==> src/rtl/mux_rr_nx1_pkg.sv <==
// mux_rr_nx1_pkg: shared mode encodings and width helper for the round-robin selector
package mux_rr_nx1_pkg;

    localparam logic MODE_FIXED = 1'b0;
    localparam logic MODE_RR    = 1'b1;

    function automatic int clog2_min1(input int n);
        return (n <= 2) ? 1 : $clog2(n);
    endfunction

endpackage

==> src/rtl/rr_arbiter_n.sv <==
// rr_arbiter_n: round-robin arbiter with an owned rotating priority pointer
module rr_arbiter_n
    import mux_rr_nx1_pkg::*;
#(
    parameter  int CHANNELS = 4,
    localparam int SEL_W    = clog2_min1(CHANNELS)
) (
    input  logic                clk,
    input  logic                rst,
    input  logic [CHANNELS-1:0] req,
    input  logic                advance,
    output logic [CHANNELS-1:0] grant,
    output logic [SEL_W-1:0]    grant_idx,
    output logic                any_grant
);

    logic [SEL_W-1:0] ptr;

    // search from ptr upward with wrap; lowest offset from ptr wins
    always_comb begin
        grant     = '0;
        grant_idx = '0;
        any_grant = 1'b0;
        for (int i = CHANNELS - 1; i >= 0; i--) begin
            if (req[(int'(ptr) + i) % CHANNELS]) begin
                grant     = CHANNELS'(1) << ((int'(ptr) + i) % CHANNELS);
                grant_idx = SEL_W'((int'(ptr) + i) % CHANNELS);
                any_grant = 1'b1;
            end
        end
    end

    // pointer moves just past the channel that transferred
    always_ff @(posedge clk) begin
        if (rst)
            ptr <= '0;
        else if (advance && any_grant)
            ptr <= (int'(grant_idx) == CHANNELS - 1) ? '0 : grant_idx + 1'b1;
    end

endmodule

==> src/rtl/mux_rr_nx1.sv <==
// mux_rr_nx1: N-channel fixed/round-robin selector with registered valid/ready output
module mux_rr_nx1
    import mux_rr_nx1_pkg::*;
#(
    parameter  int BITS     = 12,
    parameter  int CHANNELS = 4,
    localparam int SEL_W    = clog2_min1(CHANNELS)
) (
    input  logic                     clk,
    input  logic                     rst,
    input  logic [CHANNELS*BITS-1:0] in_data,
    input  logic [CHANNELS-1:0]      in_valid,
    output logic [CHANNELS-1:0]      in_ready,
    input  logic                     mode,
    input  logic [SEL_W-1:0]         sel,
    output logic [BITS-1:0]          out_data,
    output logic [SEL_W-1:0]         out_chan,
    output logic                     out_valid,
    input  logic                     out_ready
);

    logic                load;
    logic [CHANNELS-1:0] fix_hot;
    logic [CHANNELS-1:0] rr_grant;
    logic [SEL_W-1:0]    rr_idx;
    logic                rr_any;
    logic                gnt_any;
    logic [SEL_W-1:0]    gnt_idx;
    logic [BITS-1:0]     word;

    rr_arbiter_n #(.CHANNELS(CHANNELS)) u_arb (
        .clk       (clk),
        .rst       (rst),
        .req       (in_valid),
        .advance   (load && !rst && mode == MODE_RR),
        .grant     (rr_grant),
        .grant_idx (rr_idx),
        .any_grant (rr_any)
    );

    // fixed-mode decode; out-of-range sel matches no channel
    always_comb begin
        fix_hot = '0;
        for (int k = 0; k < CHANNELS; k++)
            fix_hot[k] = (int'(sel) == k) && in_valid[k];
    end

    // mode mux, ready gating and winner word selection
    always_comb begin
        load     = !out_valid || out_ready;
        gnt_any  = (mode == MODE_RR) ? rr_any : |fix_hot;
        gnt_idx  = (mode == MODE_RR) ? rr_idx : sel;
        in_ready = (load && !rst) ? ((mode == MODE_RR) ? rr_grant : fix_hot) : '0;
        word     = gnt_any ? in_data[gnt_idx*BITS +: BITS] : '0;
    end

    // one-deep output register, reloads whenever the slot is empty or being drained
    always_ff @(posedge clk) begin
        if (rst) begin
            out_valid <= 1'b0;
            out_data  <= '0;
            out_chan  <= '0;
        end else if (load) begin
            out_valid <= gnt_any;
            out_data  <= word;
            out_chan  <= gnt_any ? gnt_idx : '0;
        end
    end

endmodule

==> config.mk <==
export PLATFORM = ihp-sg13g2
export DESIGN_NAME = mux_rr_nx1
export DESIGN_NICKNAME = d
export VERILOG_FILES = /design/src/rtl/mux_rr_nx1_pkg.sv /design/src/rtl/rr_arbiter_n.sv /design/src/rtl/mux_rr_nx1.sv
export SDC_FILE = /design/constraint.sdc
export NUM_CORES = 1
export LEC_CHECK = 0
export ABC_AREA = 1
export BUFFER_PORTS_ARGS = -buffer_cell sg13g2_buf_2
export CAP_MARGIN = 20
export CORE_ASPECT_RATIO = 1.25
export CORE_MARGIN = 20
export CORE_UTILIZATION = 40
export CTS_BUF_LIST = sg13g2_buf_8 sg13g2_buf_16
export DETAILED_ROUTE_END_ITERATION = 10
export PLACE_DENSITY = 0.68
export SLEW_MARGIN = 20
export SYNTH_ARGS = -nofsm -noshare
export SYNTH_HDL_FRONTEND = slang
export SYNTH_SLANG_ARGS = --single-unit
==> constraint.sdc <==
create_clock -name clk -period 3.3 [get_ports clk]
set_clock_uncertainty 0.2 [all_clocks]
set_input_delay 0.66 -clock clk [delete_from_list [all_inputs] [get_ports clk]]
set_output_delay 0.66 -clock clk [all_outputs]
set_load 0.02 [all_outputs]
Yosys cells after proc, flatten, opt, wreduce, memory -nomap -nowiden
Cells that the tools add are included.
Storage, ports and cells
  register bits after elaboration: 17
  latch bits: 0
  RAM bits: 0
  bits in read-only memories: 0
  bits of input ports: 58
  output and inout port bits: 19
  memories kept: 0
Operators by class
  $add $sub $neg: 4
  multipliers: 1
  divide/modulo/power cells: 0
  magnitude comparators: 4
  eq/ne operators: 4
  shift-type cells: 5
  muxes and demuxes: 30
  bitwise operators: 3
  reductions and logical operators: 15
Operator list (number)
  $shl 1x32->4 const A: 3
  $shiftx 48x7->12: 1
  $mux 4: 6
  $mux 2: 7
  $lt 3x4->1 const B: 3
  $mux 1: 12
  $mux 12: 1
  $bmux 1 s2: 4
  $logic_and 1x1->1: 7
  $reduce_or 2->1: 3
  $add 2x1->2 const B: 2
  $add 2x2->2 const B: 2
  $eq 2x1->1 const B: 2
  $eq 2x2->1 const B: 2
  $mul 2x2->4 const B: 1
  $reduce_or 4->1: 1
  $shl 1x2->4 const A: 1
  $and 1x1->1 const A: 3
  $lt 2x3->1 const B: 1
  $logic_not 1->1: 2
  $logic_not 2->1: 1
  $logic_or 1x1->1: 1

Logic depth before layout (Yosys ltp)
Gate-level depths: netlist (run 1).
  word-level depth: 14
  gate-level depth with buffers: 18
  mapped depth without buffers: 15

Cells and area by module
A second synthesis (run 1) with hierarchy kept.
Unflattened totals
  cell total of the unflattened synthesis: 319
  area total of the unflattened synthesis: 3764.9 um^2
By module, submodules not included
  mux_rr_nx1: times used 1, cells each 228, area each 2839.5 um^2
  rr_arbiter_n: times used 1, cells each 91, area each 925.3 um^2

Least setup slack after synthesis (run 1)
OpenSTA, ideal clock, no wires.
  kind: input port to output port
  start point: input port in_valid[0]
  end point: output port in_ready[1]
  data arrival time: 1.493 ns
  slack: 0.947 ns
  cell stages on the path: 10
  path buffers: 0
  cells stage by stage: nand3_1 -> nand2_1 -> nor2_1 -> nand2_2 -> nand2_1 -> nand3_1 -> a21o_1 -> o21ai_1 -> nor2_1 -> nor3_1
On the way
  longest elaborated chain between the ends: 9
Ends and longest elaborated chain
  start, declared: RTL line mux_rr_nx1.sv:12  | input logic [CHANNELS-1:0] in_valid,
  $bmux 1 s2: RTL line rr_arbiter_n.sv:25  | if (req[(int'(ptr) + i) % CHANNELS]) begin
  $mux 1 (not written as such) (2 in series): RTL line rr_arbiter_n.sv:25
  $mux 4 (3 in series): RTL line rr_arbiter_n.sv:25
  $mux 4 *: RTL line rr_arbiter_n.sv:25
  $mux 4 * (2 in series): RTL line mux_rr_nx1.sv:53  | in_ready = (load && !rst) ? ((mode == MODE_RR) ? rr_grant : fix_hot) : '0;
  end, declared: RTL line mux_rr_nx1.sv:13  | output logic [CHANNELS-1:0] in_ready,
Mark *: on every way between the ends. The rest lies on a longest branch, timed or not. The select of a mux whose other input is x is not followed.

Worst setup path in the final report (run 1)
  start point: register u_arb.ptr[0]
  end point: output port in_ready[2]
On the way
  longest elaborated chain between the ends: 10
Ends and longest elaborated chain
  start, declared: RTL line rr_arbiter_n.sv:17  | logic [SEL_W-1:0] ptr;
  start signal, assigned: RTL line rr_arbiter_n.sv:38  | ptr <= (int'(grant_idx) == CHANNELS - 1) ? '0 : grant_idx + 1'b1;
  $add 2x2->2: RTL line rr_arbiter_n.sv:25, rr_arbiter_n.sv:26
  $bmux 1 s2 or $reduce_or 2->1 (tied branches)
  $mux 1 (not written as such) or $and 1x1->1 (tied branches)
  $mux 1 (not written as such) or $shl 1x32->4 (tied branches): RTL line rr_arbiter_n.sv:25, rr_arbiter_n.sv:26
  $mux 4 (3 in series): RTL line rr_arbiter_n.sv:25
  $mux 4 *: RTL line rr_arbiter_n.sv:25
  $mux 4 * (2 in series): RTL line mux_rr_nx1.sv:53
Marked as above.

==> run_results.csv, run 1 <==
group,metric,value,unit
place,port_buffers,76,
finish,drive_gt1_frac,0.280,
clock_network,cts_root_buf,"buf_8",
sta,hold_violations,0,
critical_path,r2r_slack,0.75,ns
finish,syn_to_final_growth,23.7,%
yosys,ys_seq_area_frac,0.235,
clock_network,cts_tree,"built",
yosys,yosys_warnings,1,
detailed_routing,routedWlPerCell,21.1,um
sta,fanout_violations,0,
power,total_power,0.734,mW
worst_hold_path,hold_path_end,"u_arb.ptr[0]",
place,finalWeightedCongestion,0.600,
yosys,ys_ff_latch,17,
sta,rsz0062_at_grt,"no",
critical_path,worst_setup_path_end_kind,"primary output",
power,p_leak,279,nW
sta,relSlewSlack,0.886,
clock_network,ctsResizeCount,0,
place,place_inst,413,
detailed_routing,viasPerCell,5.26,
global_routing,grt-ovfl-total,0,
finish,antennaDiodeCount,0,
die,die_h,145,um
sta,max_freq,370,MHz
finish,nets,478,
clock_network,cts_made_buffers,5,
detailed_routing,dr.pass1.iters,4,
worst_hold_path,holdPathStages,2,
critical_path,ff2ff_path_depth,16,
sta,period_needed,2.70,ns
flow_run,drv_cap,0,
sta,fin_setup_tns,0,ns
global_routing,grt_max_degree,9,
sta,finalSetupViolCount,0,
clock_network,max-clock-path-buffers,2,
detailed_routing,drt_first_iter_violations,160,
detailed_routing,drt-total-wl,8870,um
yosys,yosysUniqueCellTypes,29,
place,hpwl,7600,um
die,num_rows,27,
die,die_area,18000,um^2
die,ioPinCount,77,
yosys,netlist_area,3550,um^2
yosys,ys_top_cells_by_count,"52 x inv_1, 50 x nand2_1, 48 x nand3_1",
clock_network,path_clk_slew,0.02,ns
yosys,yosysTopAreaCell,"dfrbpq_1",
detailed_routing,vias,2214,
yosys,synthCells,317,
clock_network,clock_latency,0.14,ns
critical_path,cp.arrival,1.84,ns
worst_hold_path,holdCritPathClass,"reg -> reg",
critical_path,path_max_fanout,8,
detailed_routing,drtAntennaViolNets,0,
die,core-area,8570,um^2
critical_path,critical_path_class,"reg -> out",
worst_hold_path,worstHoldStart,"u_arb.ptr[0]",
die,n_tap_cell,0,
finish,instances_no_fill,421,
power,ir_drop,1.03,mV
run_status,status,"finished, final reports clean",
clock_network,cts_max_level,2,
yosys,ys.flop_type,"dfrbpq_1",
power,powerDensity,167,nW/um^2
global_routing,antenna_found_initial,0,
critical_path,cp.required,2.44,ns
sta,worst_pin_slew,0.286,ns
die,die_x,124,um
global_routing,grt_pass1_vias,2238,
critical_path,r2r-start,"u_arb.ptr[0]",
global_routing,grt_use_total,0.0666,
critical_path,r2r-end,"out_data[10]",
critical_path,startpoint_type,"flip-flop",
clock_network,postCtsSetupRepairBufs,0,
yosys,syn_avg_cell_area,11.2,um^2
yosys,synth_top_area_share,0.235,
sta,drv_slew,0,
global_routing,grt_pass1_wl,13800,um
sta,finalCritPeriodShare,0.819,
clock_network,cts.sinks,17,
clock_network,ctsHoldBuffers,0,
yosys,netlist_top_cells_area,"dfrbpq_1 23%, nand3_1 12%, nand2_1 10%",
die,start_util,0.414,
detailed_routing,drc,0,
yosys,synth.most_common_cell,"inv_1",
[power by group]
group / switching [mW] / internal [mW] / total [mW]
registers: 0.00742 / 0.307 / 0.314
clock network: 0.0591 / 0.114 / 0.173
logic: 0.143 / 0.104 / 0.246
[metrics by stage]
step / instance area (um^2) / hold slack [ns] / setup WS (ns) / utilization
after global placement: 4250 / 0.0954 / 0.668 / 0.496
after floorplan: 3660 / 0.140 / 0.947 / -
after global routing: 4390 / 0.125 / 0.464 / 0.512
final: 4390 / 0.102 / 0.599 / 0.512
after detailed placement: 4250 / 0.0962 / 0.655 / 0.496
after CTS: 4390 / 0.103 / 0.612 / 0.512
[worst max-delay path by stage]
stage	slack (ns)	endpoint	start	cells after the start
floorplan	0.95	in_ready[1]	in_valid[0]	10
global placement	0.67	in_ready[2]	in_valid[0]	11
detailed placement	0.65	out_data[5]	in_valid[1]	16
CTS	0.61	in_ready[2]	u_arb.ptr[0]	13
global route	0.46	in_ready[2]	u_arb.ptr[0]	13
finish	0.60	in_ready[2]	u_arb.ptr[0]	13
[critical path: stages, from the launching register on]
cell and delay [ns]:
dfrbpq_1 0.18, buf_1 0.21, buf_1 0.22, nor2_1 0.08, nand2_1 0.07, nand2_1 0.07
nor2_1 0.13, nand2_2 0.11, o21ai_1 0.10, a22oi_1 0.08, o21ai_1 0.15, nor2_1 0.06
nor3_1 0.10, buf_2 0.13
[routing by layer]
metal   GRT usage  up-vias  wire (um)
Metal1          -     1202          -
Metal2      0.170      982       4800
Metal3      0.105       30       3990
Metal4          0        0         76
Metal5          0        -          0
[cells by family after synthesis]
group	share of synthesized area
flops	0.235
other cells	0.00205
xor+xnor	0.00819
compound gates	0.0982
simple gates	0.499
buf+inv	0.158
[cell type report]
class | count | area [um^2]
timing repair buffer | 97 | 842
sequential | 17 | 833
multi-input combinational | 228 | 2150
clock inverter | 3 | 16.3
inverter | 54 | 308
fill | 544 | 4190
clock buffer | 5 | 118
tie | 17 | 123
[cells in the final DEF, fill, tap and decap left out, drive strengths merged]
cell type / Yosys / final
buf: 17 / 102
nand2: 61 / 61
inv: 54 / 57
nand3: 48 / 48
nor2b: 28 / 28
a21oi: 27 / 27
nor2: 17 / 17
dfrbpq: 17 / 17
tiehi: 1 / 17
nand2b: 15 / 15
nand3b: 12 / 12
o21ai: 6 / 6
nor3: 4 / 4
and2: 2 / 2
a22oi: 2 / 2
nand4: 2 / 2
xor2: 1 / 1
xnor2: 1 / 1
a21o: 1 / 1
a221oi: 1 / 1
[registers in the layout (all words and copies together), names as in the netlist]
signal / flops
out_data: 12
out_chan: 2
u_arb.ptr: 2
out_valid: 1
(Power assumes the default switching activity.)
==> inputs of run 2 (changes only) <==
--- a/config.mk
+++ b/config.mk
@@ -5,7 +5,7 @@
 export SDC_FILE = /design/constraint.sdc
 export NUM_CORES = 1
 export LEC_CHECK = 0
-export ABC_AREA = 1
+export ABC_AREA = 0
 export BUFFER_PORTS_ARGS = -buffer_cell sg13g2_buf_2
 export CAP_MARGIN = 20
 export CORE_ASPECT_RATIO = 1.25
@@ -13,7 +13,7 @@
 export CORE_UTILIZATION = 40
 export CTS_BUF_LIST = sg13g2_buf_8 sg13g2_buf_16
 export DETAILED_ROUTE_END_ITERATION = 10
-export PLACE_DENSITY = 0.68
+export PLACE_DENSITY = 0.75
 export SLEW_MARGIN = 20
 export SYNTH_ARGS = -nofsm -noshare
 export SYNTH_HDL_FRONTEND = slang
==> constraint.sdc (replaced) <==
create_clock -name clk -period 2.2 [get_ports clk]
set_clock_uncertainty 0.2 [all_clocks]
set_input_delay 0.44 -clock clk [delete_from_list [all_inputs] [get_ports clk]]
set_output_delay 0.44 -clock clk [all_outputs]
set_load 0.02 [all_outputs]
==> run 2 against run 1 <==
  * Synthesized cell count is 47% lower
  * Utilization is 6.5 points higher
  * Die area is 20% lower
  * Power is 32% higher
  * Design area is 22% lower
  * Critical path depth is 6 lower
  * First-iteration DRC count is 43% lower
  * Sequential cell count stayed put
  * Highest routed layer unchanged
  * Sequential share of layout area is 5.4 points higher
  * Count of clock-buffer cells in the layout stayed put
  * Combinational power is 3% lower
==> run_results.csv, run 2 <==
group,metric,value,unit
run_status,status,"finished, final reports clean",
finish,fillCellCount,361,
critical_path,worst_setup_path_end_kind,"primary output",
die,core-area,5910,um^2
yosys,netlist_top_cells_area,"dfrbpq_1 33%, mux2_1 19%, a221oi_1 8.6%",
yosys,ys_seq_area_frac,0.327,
clock_network,cts.sinks,17,
sta,fanout_violations,0,
worst_hold_path,holdCritPathClass,"reg -> reg",
detailed_routing,routedWlPerCell,24.9,um
finish,nets,327,
clock_network,cts_max_level,2,
clock_network,clock_latency,0.14,ns
finish,largest_register_ffs,12,
yosys,yosysTopAreaCell,"dfrbpq_1",
place,port_buffers,76,
yosys,ys.flop_type,"dfrbpq_1",
sta,hold_violations,0,
yosys,synthCells,169,
critical_path,cp.arrival,1.25,ns
power,p_leak,170,nW
clock_network,path_clk_slew,0.03,ns
yosys,ys_top_cells_by_count,"27 x mux2_1, 26 x nor2_1, 17 x dfrbpq_1, 17 x nor3_1, 15 x a221oi_1",
detailed_routing,drt_first_iter_violations,91,
sta,finalSetupViolCount,0,
global_routing,antenna_found_initial,0,
place,place_ws,0.215,ns
global_routing,grt-ovfl-total,0,
yosys,yosysUniqueCellTypes,23,
finish,finalCoreUtilization,0.577,
power,ir_drop,5.37,mV
critical_path,cp.required,1.56,ns
sta,rsz0062_at_grt,"no",
power,sw_frac_of_total,0.230,
power,power_frac_seq,0.482,
global_routing,grt_pass1_wl,9960,um
finish,antennaDiodeCount,0,
critical_path,path_max_fanout,8,
global_routing,grt_max_degree,9,
power,power.switching,0.222,mW
place,finalWeightedCongestion,0.549,
clock_network,cts_made_buffers,5,
die,die_h,129,um
die,die_area,14400,um^2
die,n_tap_cell,0,
yosys,ys_ff_latch,17,
critical_path,critical_path_class,"in -> out",
yosys,synth.most_common_cell,"mux2_1",
global_routing,grt_pass1_vias,1553,
yosys,synth_top_area_share,0.327,
flow_run,drv_cap,0,
finish,drive_gt1_frac,0.322,
clock_network,ctsResizeCount,0,
power,clkPwrFrac,0.271,
finish,largest-register,"out_data",
finish,final_cell_mix,"78 x buf_2, 27 x mux2_1, 26 x nor2_1",
yosys,netlist_area,2550,um^2
die,ioPinCount,77,
global_routing,grt_use_total,0.0650,
sta,finalCritPeriodShare,0.858,
sta,worst_pin_slew,0.335,ns
power,comb_power_share,0.246,
die,num_rows,22,
sta,max_freq,530,MHz
finish,final_common_cell,"buf_2",
clock_network,max-clock-path-buffers,2,
sta,period_needed,1.89,ns
power,p_int,0.746,mW
clock_network,cts_root_buf,"buf_8",
power,total_power,0.969,mW
place,hpwl,5740,um
detailed_routing,dr.pass1.iters,4,
die,die_x,111,um
finish,syn_to_final_growth,33.9,%
yosys,syn_avg_cell_area,15.1,um^2
sta,relSlewSlack,0.866,
yosys,yosys_warnings,1,
finish,largestRegisters,"out_data (12), out_chan (2), u_arb.ptr (2)",
sta,layout_setup_ws,0.312,ns
power,powerDensity,284,nW/um^2
detailed_routing,drc,0,
detailed_routing,viasPerCell,5.75,
sta,fin_setup_tns,0,ns
clock_network,ctsHoldBuffers,0,
detailed_routing,drtAntennaViolNets,0,
sta,drv_slew,0,
critical_path,startpoint_type,"input port",
die,start_util,0.431,
clock_network,cts_tree,"built",
clock_network,postCtsSetupRepairBufs,0,
detailed_routing,vias,1553,
detailed_routing,drt-total-wl,6730,um
==> run 2: cell count changes after synthesis, moves of 15 or more <==
cell     before  now
a21oi_1      27   11
inv_1        52    7
mux2_1        0   27
nand2_1      50    8
nand3_1      48    0
nor2b_1      16    1
==> run 2: path summary, 6_finish.rpt <==
path                 from           to  slack [ns]  depth (start not counted)
max           in_valid[0]  in_ready[2]        0.31                          7
min           out_chan[0]  out_chan[0]        0.10                          2
max reg2reg  u_arb.ptr[1]  out_data[6]        0.52                          8
min reg2reg   out_chan[0]  out_chan[0]        0.10                          2
==> run 2: through the flow <==
| stage | area, um^2 | std cells | hold slack [ns] |
|---|---|---|---|
| floorplan | 2660 | 185 | 0.142 |
| global placement | 3270 | 262 | 0.0951 |
| detailed placement | 3270 | 262 | 0.100 |
| CTS | 3410 | 270 | 0.107 |
| global route | 3410 | 270 | 0.133 |
| finish | 3410 | 270 | 0.103 |
==> run 2: kinds of logic (layout without fill, tap and decap cells) <==
| family | after synthesis | after routing | synth area share |
|---|---|---|---|
| AOI/OAI and AO/OA | 41 | 41 | 0.183 |
| and+or+nand+nor | 60 | 60 | 0.192 |
| other | 1 | 17 | 0.00285 |
| DFF | 17 | 17 | 0.327 |
| muxes | 27 | 27 | 0.192 |
| buffers and inverters | 23 | 108 | 0.103 |
==> run 2: cell type report <==
type | instances | area, um^2 | area share
clock buffer | 5 | 118 | 0.0346
clock inverter | 3 | 16.3 | 0.00479
inverter | 10 | 63.5 | 0.0186
multi-input combinational | 128 | 1440 | 0.424
sequential | 17 | 833 | 0.244
tie | 17 | 123 | 0.0362
timing repair buffer | 90 | 811 | 0.238
==> run 2: worst max-delay path: stages <==
cell     delay [ns]
buf_2          0.09
nor2_1         0.13
a21oi_1        0.06
o21ai_1        0.14
a22oi_1        0.11
nor4_1         0.14
buf_2          0.13
==> run 2: routing by layer <==
metal	vias to the layer above	wire [um]	share of wire	global-route usage
Metal5	-	0	0	0
Metal4	0	198	0.029	0
Metal3	42	2670	0.40	0.0935
Metal2	699	3860	0.57	0.179
Metal1	812	-	-	-
==> run 2: power groups by stage <==
stage / clock (mW) / sequential (mW) / combinational [mW]
final: 0.263 / 0.467 / 0.238
after global routing: 0.280 / 0.470 / 0.260
after CTS: 0.267 / 0.467 / 0.240
after detailed placement: 0 / 0.470 / 0.239
after global placement: 0 / 0.470 / 0.236
after floorplan: 0 / 0.482 / 0.152
==> inputs of run 3 (changes only) <==
--- a/config.mk
+++ b/config.mk
@@ -13,7 +13,7 @@
 export CORE_UTILIZATION = 40
 export CTS_BUF_LIST = sg13g2_buf_8 sg13g2_buf_16
 export DETAILED_ROUTE_END_ITERATION = 10
-export PLACE_DENSITY = 0.75
+export PLACE_DENSITY = 0.72
 export SLEW_MARGIN = 20
 export SYNTH_ARGS = -nofsm -noshare
 export SYNTH_HDL_FRONTEND = slang
==> run 3 against run 2 <==
  * Sequential power about the same
  * Maximum frequency up 1.4%
  * Setup slack better by 0.026 ns
  * First-iteration DRC count up 3.3%
==> run_results.csv, run 3 (synthesized netlist as in run 2, its figures left out) <==
group,metric,value,unit
run_status,status,"finished, final reports clean",
die,start_util,0.431,
clock_network,clock_latency,0.14,ns
flow_run,drv_cap,0,
detailed_routing,drt-total-wl,6760,um
clock_network,path_clk_slew,0.02,ns
detailed_routing,vias,1490,
power,ir_drop,3.71,mV
critical_path,r2r-start,"u_arb.ptr[1]",
critical_path,startpoint_type,"input port",
detailed_routing,drtAntennaViolNets,0,
die,core-area,5910,um^2
critical_path,worst_path_max_delay_cell,"nor4_1",
sta,fanout_violations,0,
finish,largestRegisters,"out_data (12), out_chan (2), u_arb.ptr (2)",
detailed_routing,routedWlPerCell,24.9,um
die,ioPinCount,77,
critical_path,path_max_fanout,8,
critical_path,max_stage_delay,0.14,ns
sta,whs,0.110,ns
sta,layout_setup_ws,0.339,ns
place,hpwl,5810,um
die,die_h,129,um
detailed_routing,drt_first_iter_violations,94,
sta,relSlewSlack,0.912,
critical_path,ff2ff_path_depth,7,
clock_network,cts_tree,"built",
place,place_area,3270,um^2
critical_path,crit_family,"compound AO/OA/AOI/OAI gates",
die,die_x,111,um
sta,finalSetupViolCount,0,
die,n_tap_cell,0,
sta,fin_setup_tns,0,ns
clock_network,ctsResizeCount,0,
sta,finalCritPeriodShare,0.846,
critical_path,r2r-end,"out_data[1]",
global_routing,antenna_found_initial,0,
worst_hold_path,hold_path_end,"out_data[7]",
die,die_area,14400,um^2
power,powerDensity,283,nW/um^2
clock_network,cts_root_buf,"buf_8",
finish,antennaDiodeCount,0,
detailed_routing,drc,0,
worst_hold_path,holdCritPathClass,"reg -> reg",
finish,largest-register,"out_data",
global_routing,grt_max_degree,9,
power,total_power,0.963,mW
clock_network,postCtsSetupRepairBufs,0,
clock_network,cts.sinks,17,
critical_path,r2r_slack,0.58,ns
die,num_rows,22,
place,finalWeightedCongestion,0.552,
sta,drv_slew,0,
sta,rsz0062_at_grt,"no",
finish,drive_gt1_frac,0.309,
detailed_routing,dr.pass1.iters,7,
global_routing,grt_use_total,0.0659,
sta,worst_pin_slew,0.221,ns
critical_path,critPathMostFrequentCell,"buf_2",
clock_network,ctsHoldBuffers,0,
clock_network,cts_max_level,2,
sta,hold_violations,0,
finish,final_cell_mix,"76 x buf_2, 27 x mux2_1, 26 x nor2_1",
clock_network,cts_made_buffers,5,
finish,nets,329,
place,place_inst,264,
critical_path,cp.required,1.56,ns
critical_path,critical_path_class,"in -> out",
finish,finalCoreUtilization,0.576,
worst_hold_path,holdPathStages,2,
finish,instances_no_fill,272,
global_routing,grt_pass1_wl,10300,um
place,place_ws,0.233,ns
detailed_routing,viasPerCell,5.48,
finish,design_area,3400,um^2
global_routing,grt-ovfl-total,0,
critical_path,path_cells,"buf_2 > nor2_1 > a21oi_1 > o21ai_1 > a22oi_1 > nor4_1 > buf_2",
finish,syn_to_final_growth,33.7,%
finish,largest_register_ffs,12,
critical_path,crit_buf_inv,2,
worst_hold_path,worstHoldStart,"out_data[7]",
place,port_buffers,76,
critical_path,cp.arrival,1.22,ns
clock_network,max-clock-path-buffers,2,
global_routing,grt_pass1_vias,1564,
critical_path,worst_setup_path_end_kind,"primary output",
sta,period_needed,1.86,ns
finish,final_common_cell,"buf_2",
sta,max_freq,537,MHz
power,p_leak,169,nW
run 3: worst max path at each step:
stage,endpoint,cells past startpoint,slack [ns],start
after global routing,in_ready[3],7,0.20,in_valid[1]
after floorplan,in_ready[2],5,0.46,in_valid[0]
final,in_ready[2],7,0.34,in_valid[0]
after CTS,in_ready[2],7,0.33,in_valid[0]
after global placement,out_data[8],9,0.27,in_valid[2]
after detailed placement,out_data[1],9,0.23,in_valid[2]
run 3: routing by layer:
| layer | GRT usage | routed length, um | part of all wire |
|---|---|---|---|
| Metal2 | 0.188 | 4010 | 0.59 |
| Metal3 | 0.0905 | 2660 | 0.39 |
| Metal4 | 0 | 96 | 0.014 |
| Metal5 | 0 | 0 | 0 |
run 3: area by class of cell:
type                            instances  area [um^2]
Fill cell                             374         2500
Clock buffer                            5          118
Sequential cell                        17          833
Inverter                               10         63.5
Timing Repair Buffer                   92          806
Multi-Input combinational cell        128         1440
Tie cell                               17          123
Clock inverter                          3         16.3
run 3: power breakdown:
| part | total, mW | switching (mW) | internal [mW] |
|---|---|---|---|
| clock | 0.261 | 0.0899 | 0.171 |
| combinational | 0.235 | 0.119 | 0.116 |
| sequential | 0.467 | 0.0114 | 0.456 |
| total | 0.963 | 0.220 | 0.743 |
run 3: worst register-to-register path: cells and delay by family (launching register included):
| kind | cells | stage delay, ns |
|---|---|---|
| AOI/OAI and AO/OA | 3 | 0.37 |
| buffers and inverters | 1 | 0.25 |
| DFF | 1 | 0.27 |
| and+or+nand+nor | 2 | 0.18 |
| muxes | 1 | 0.22 |
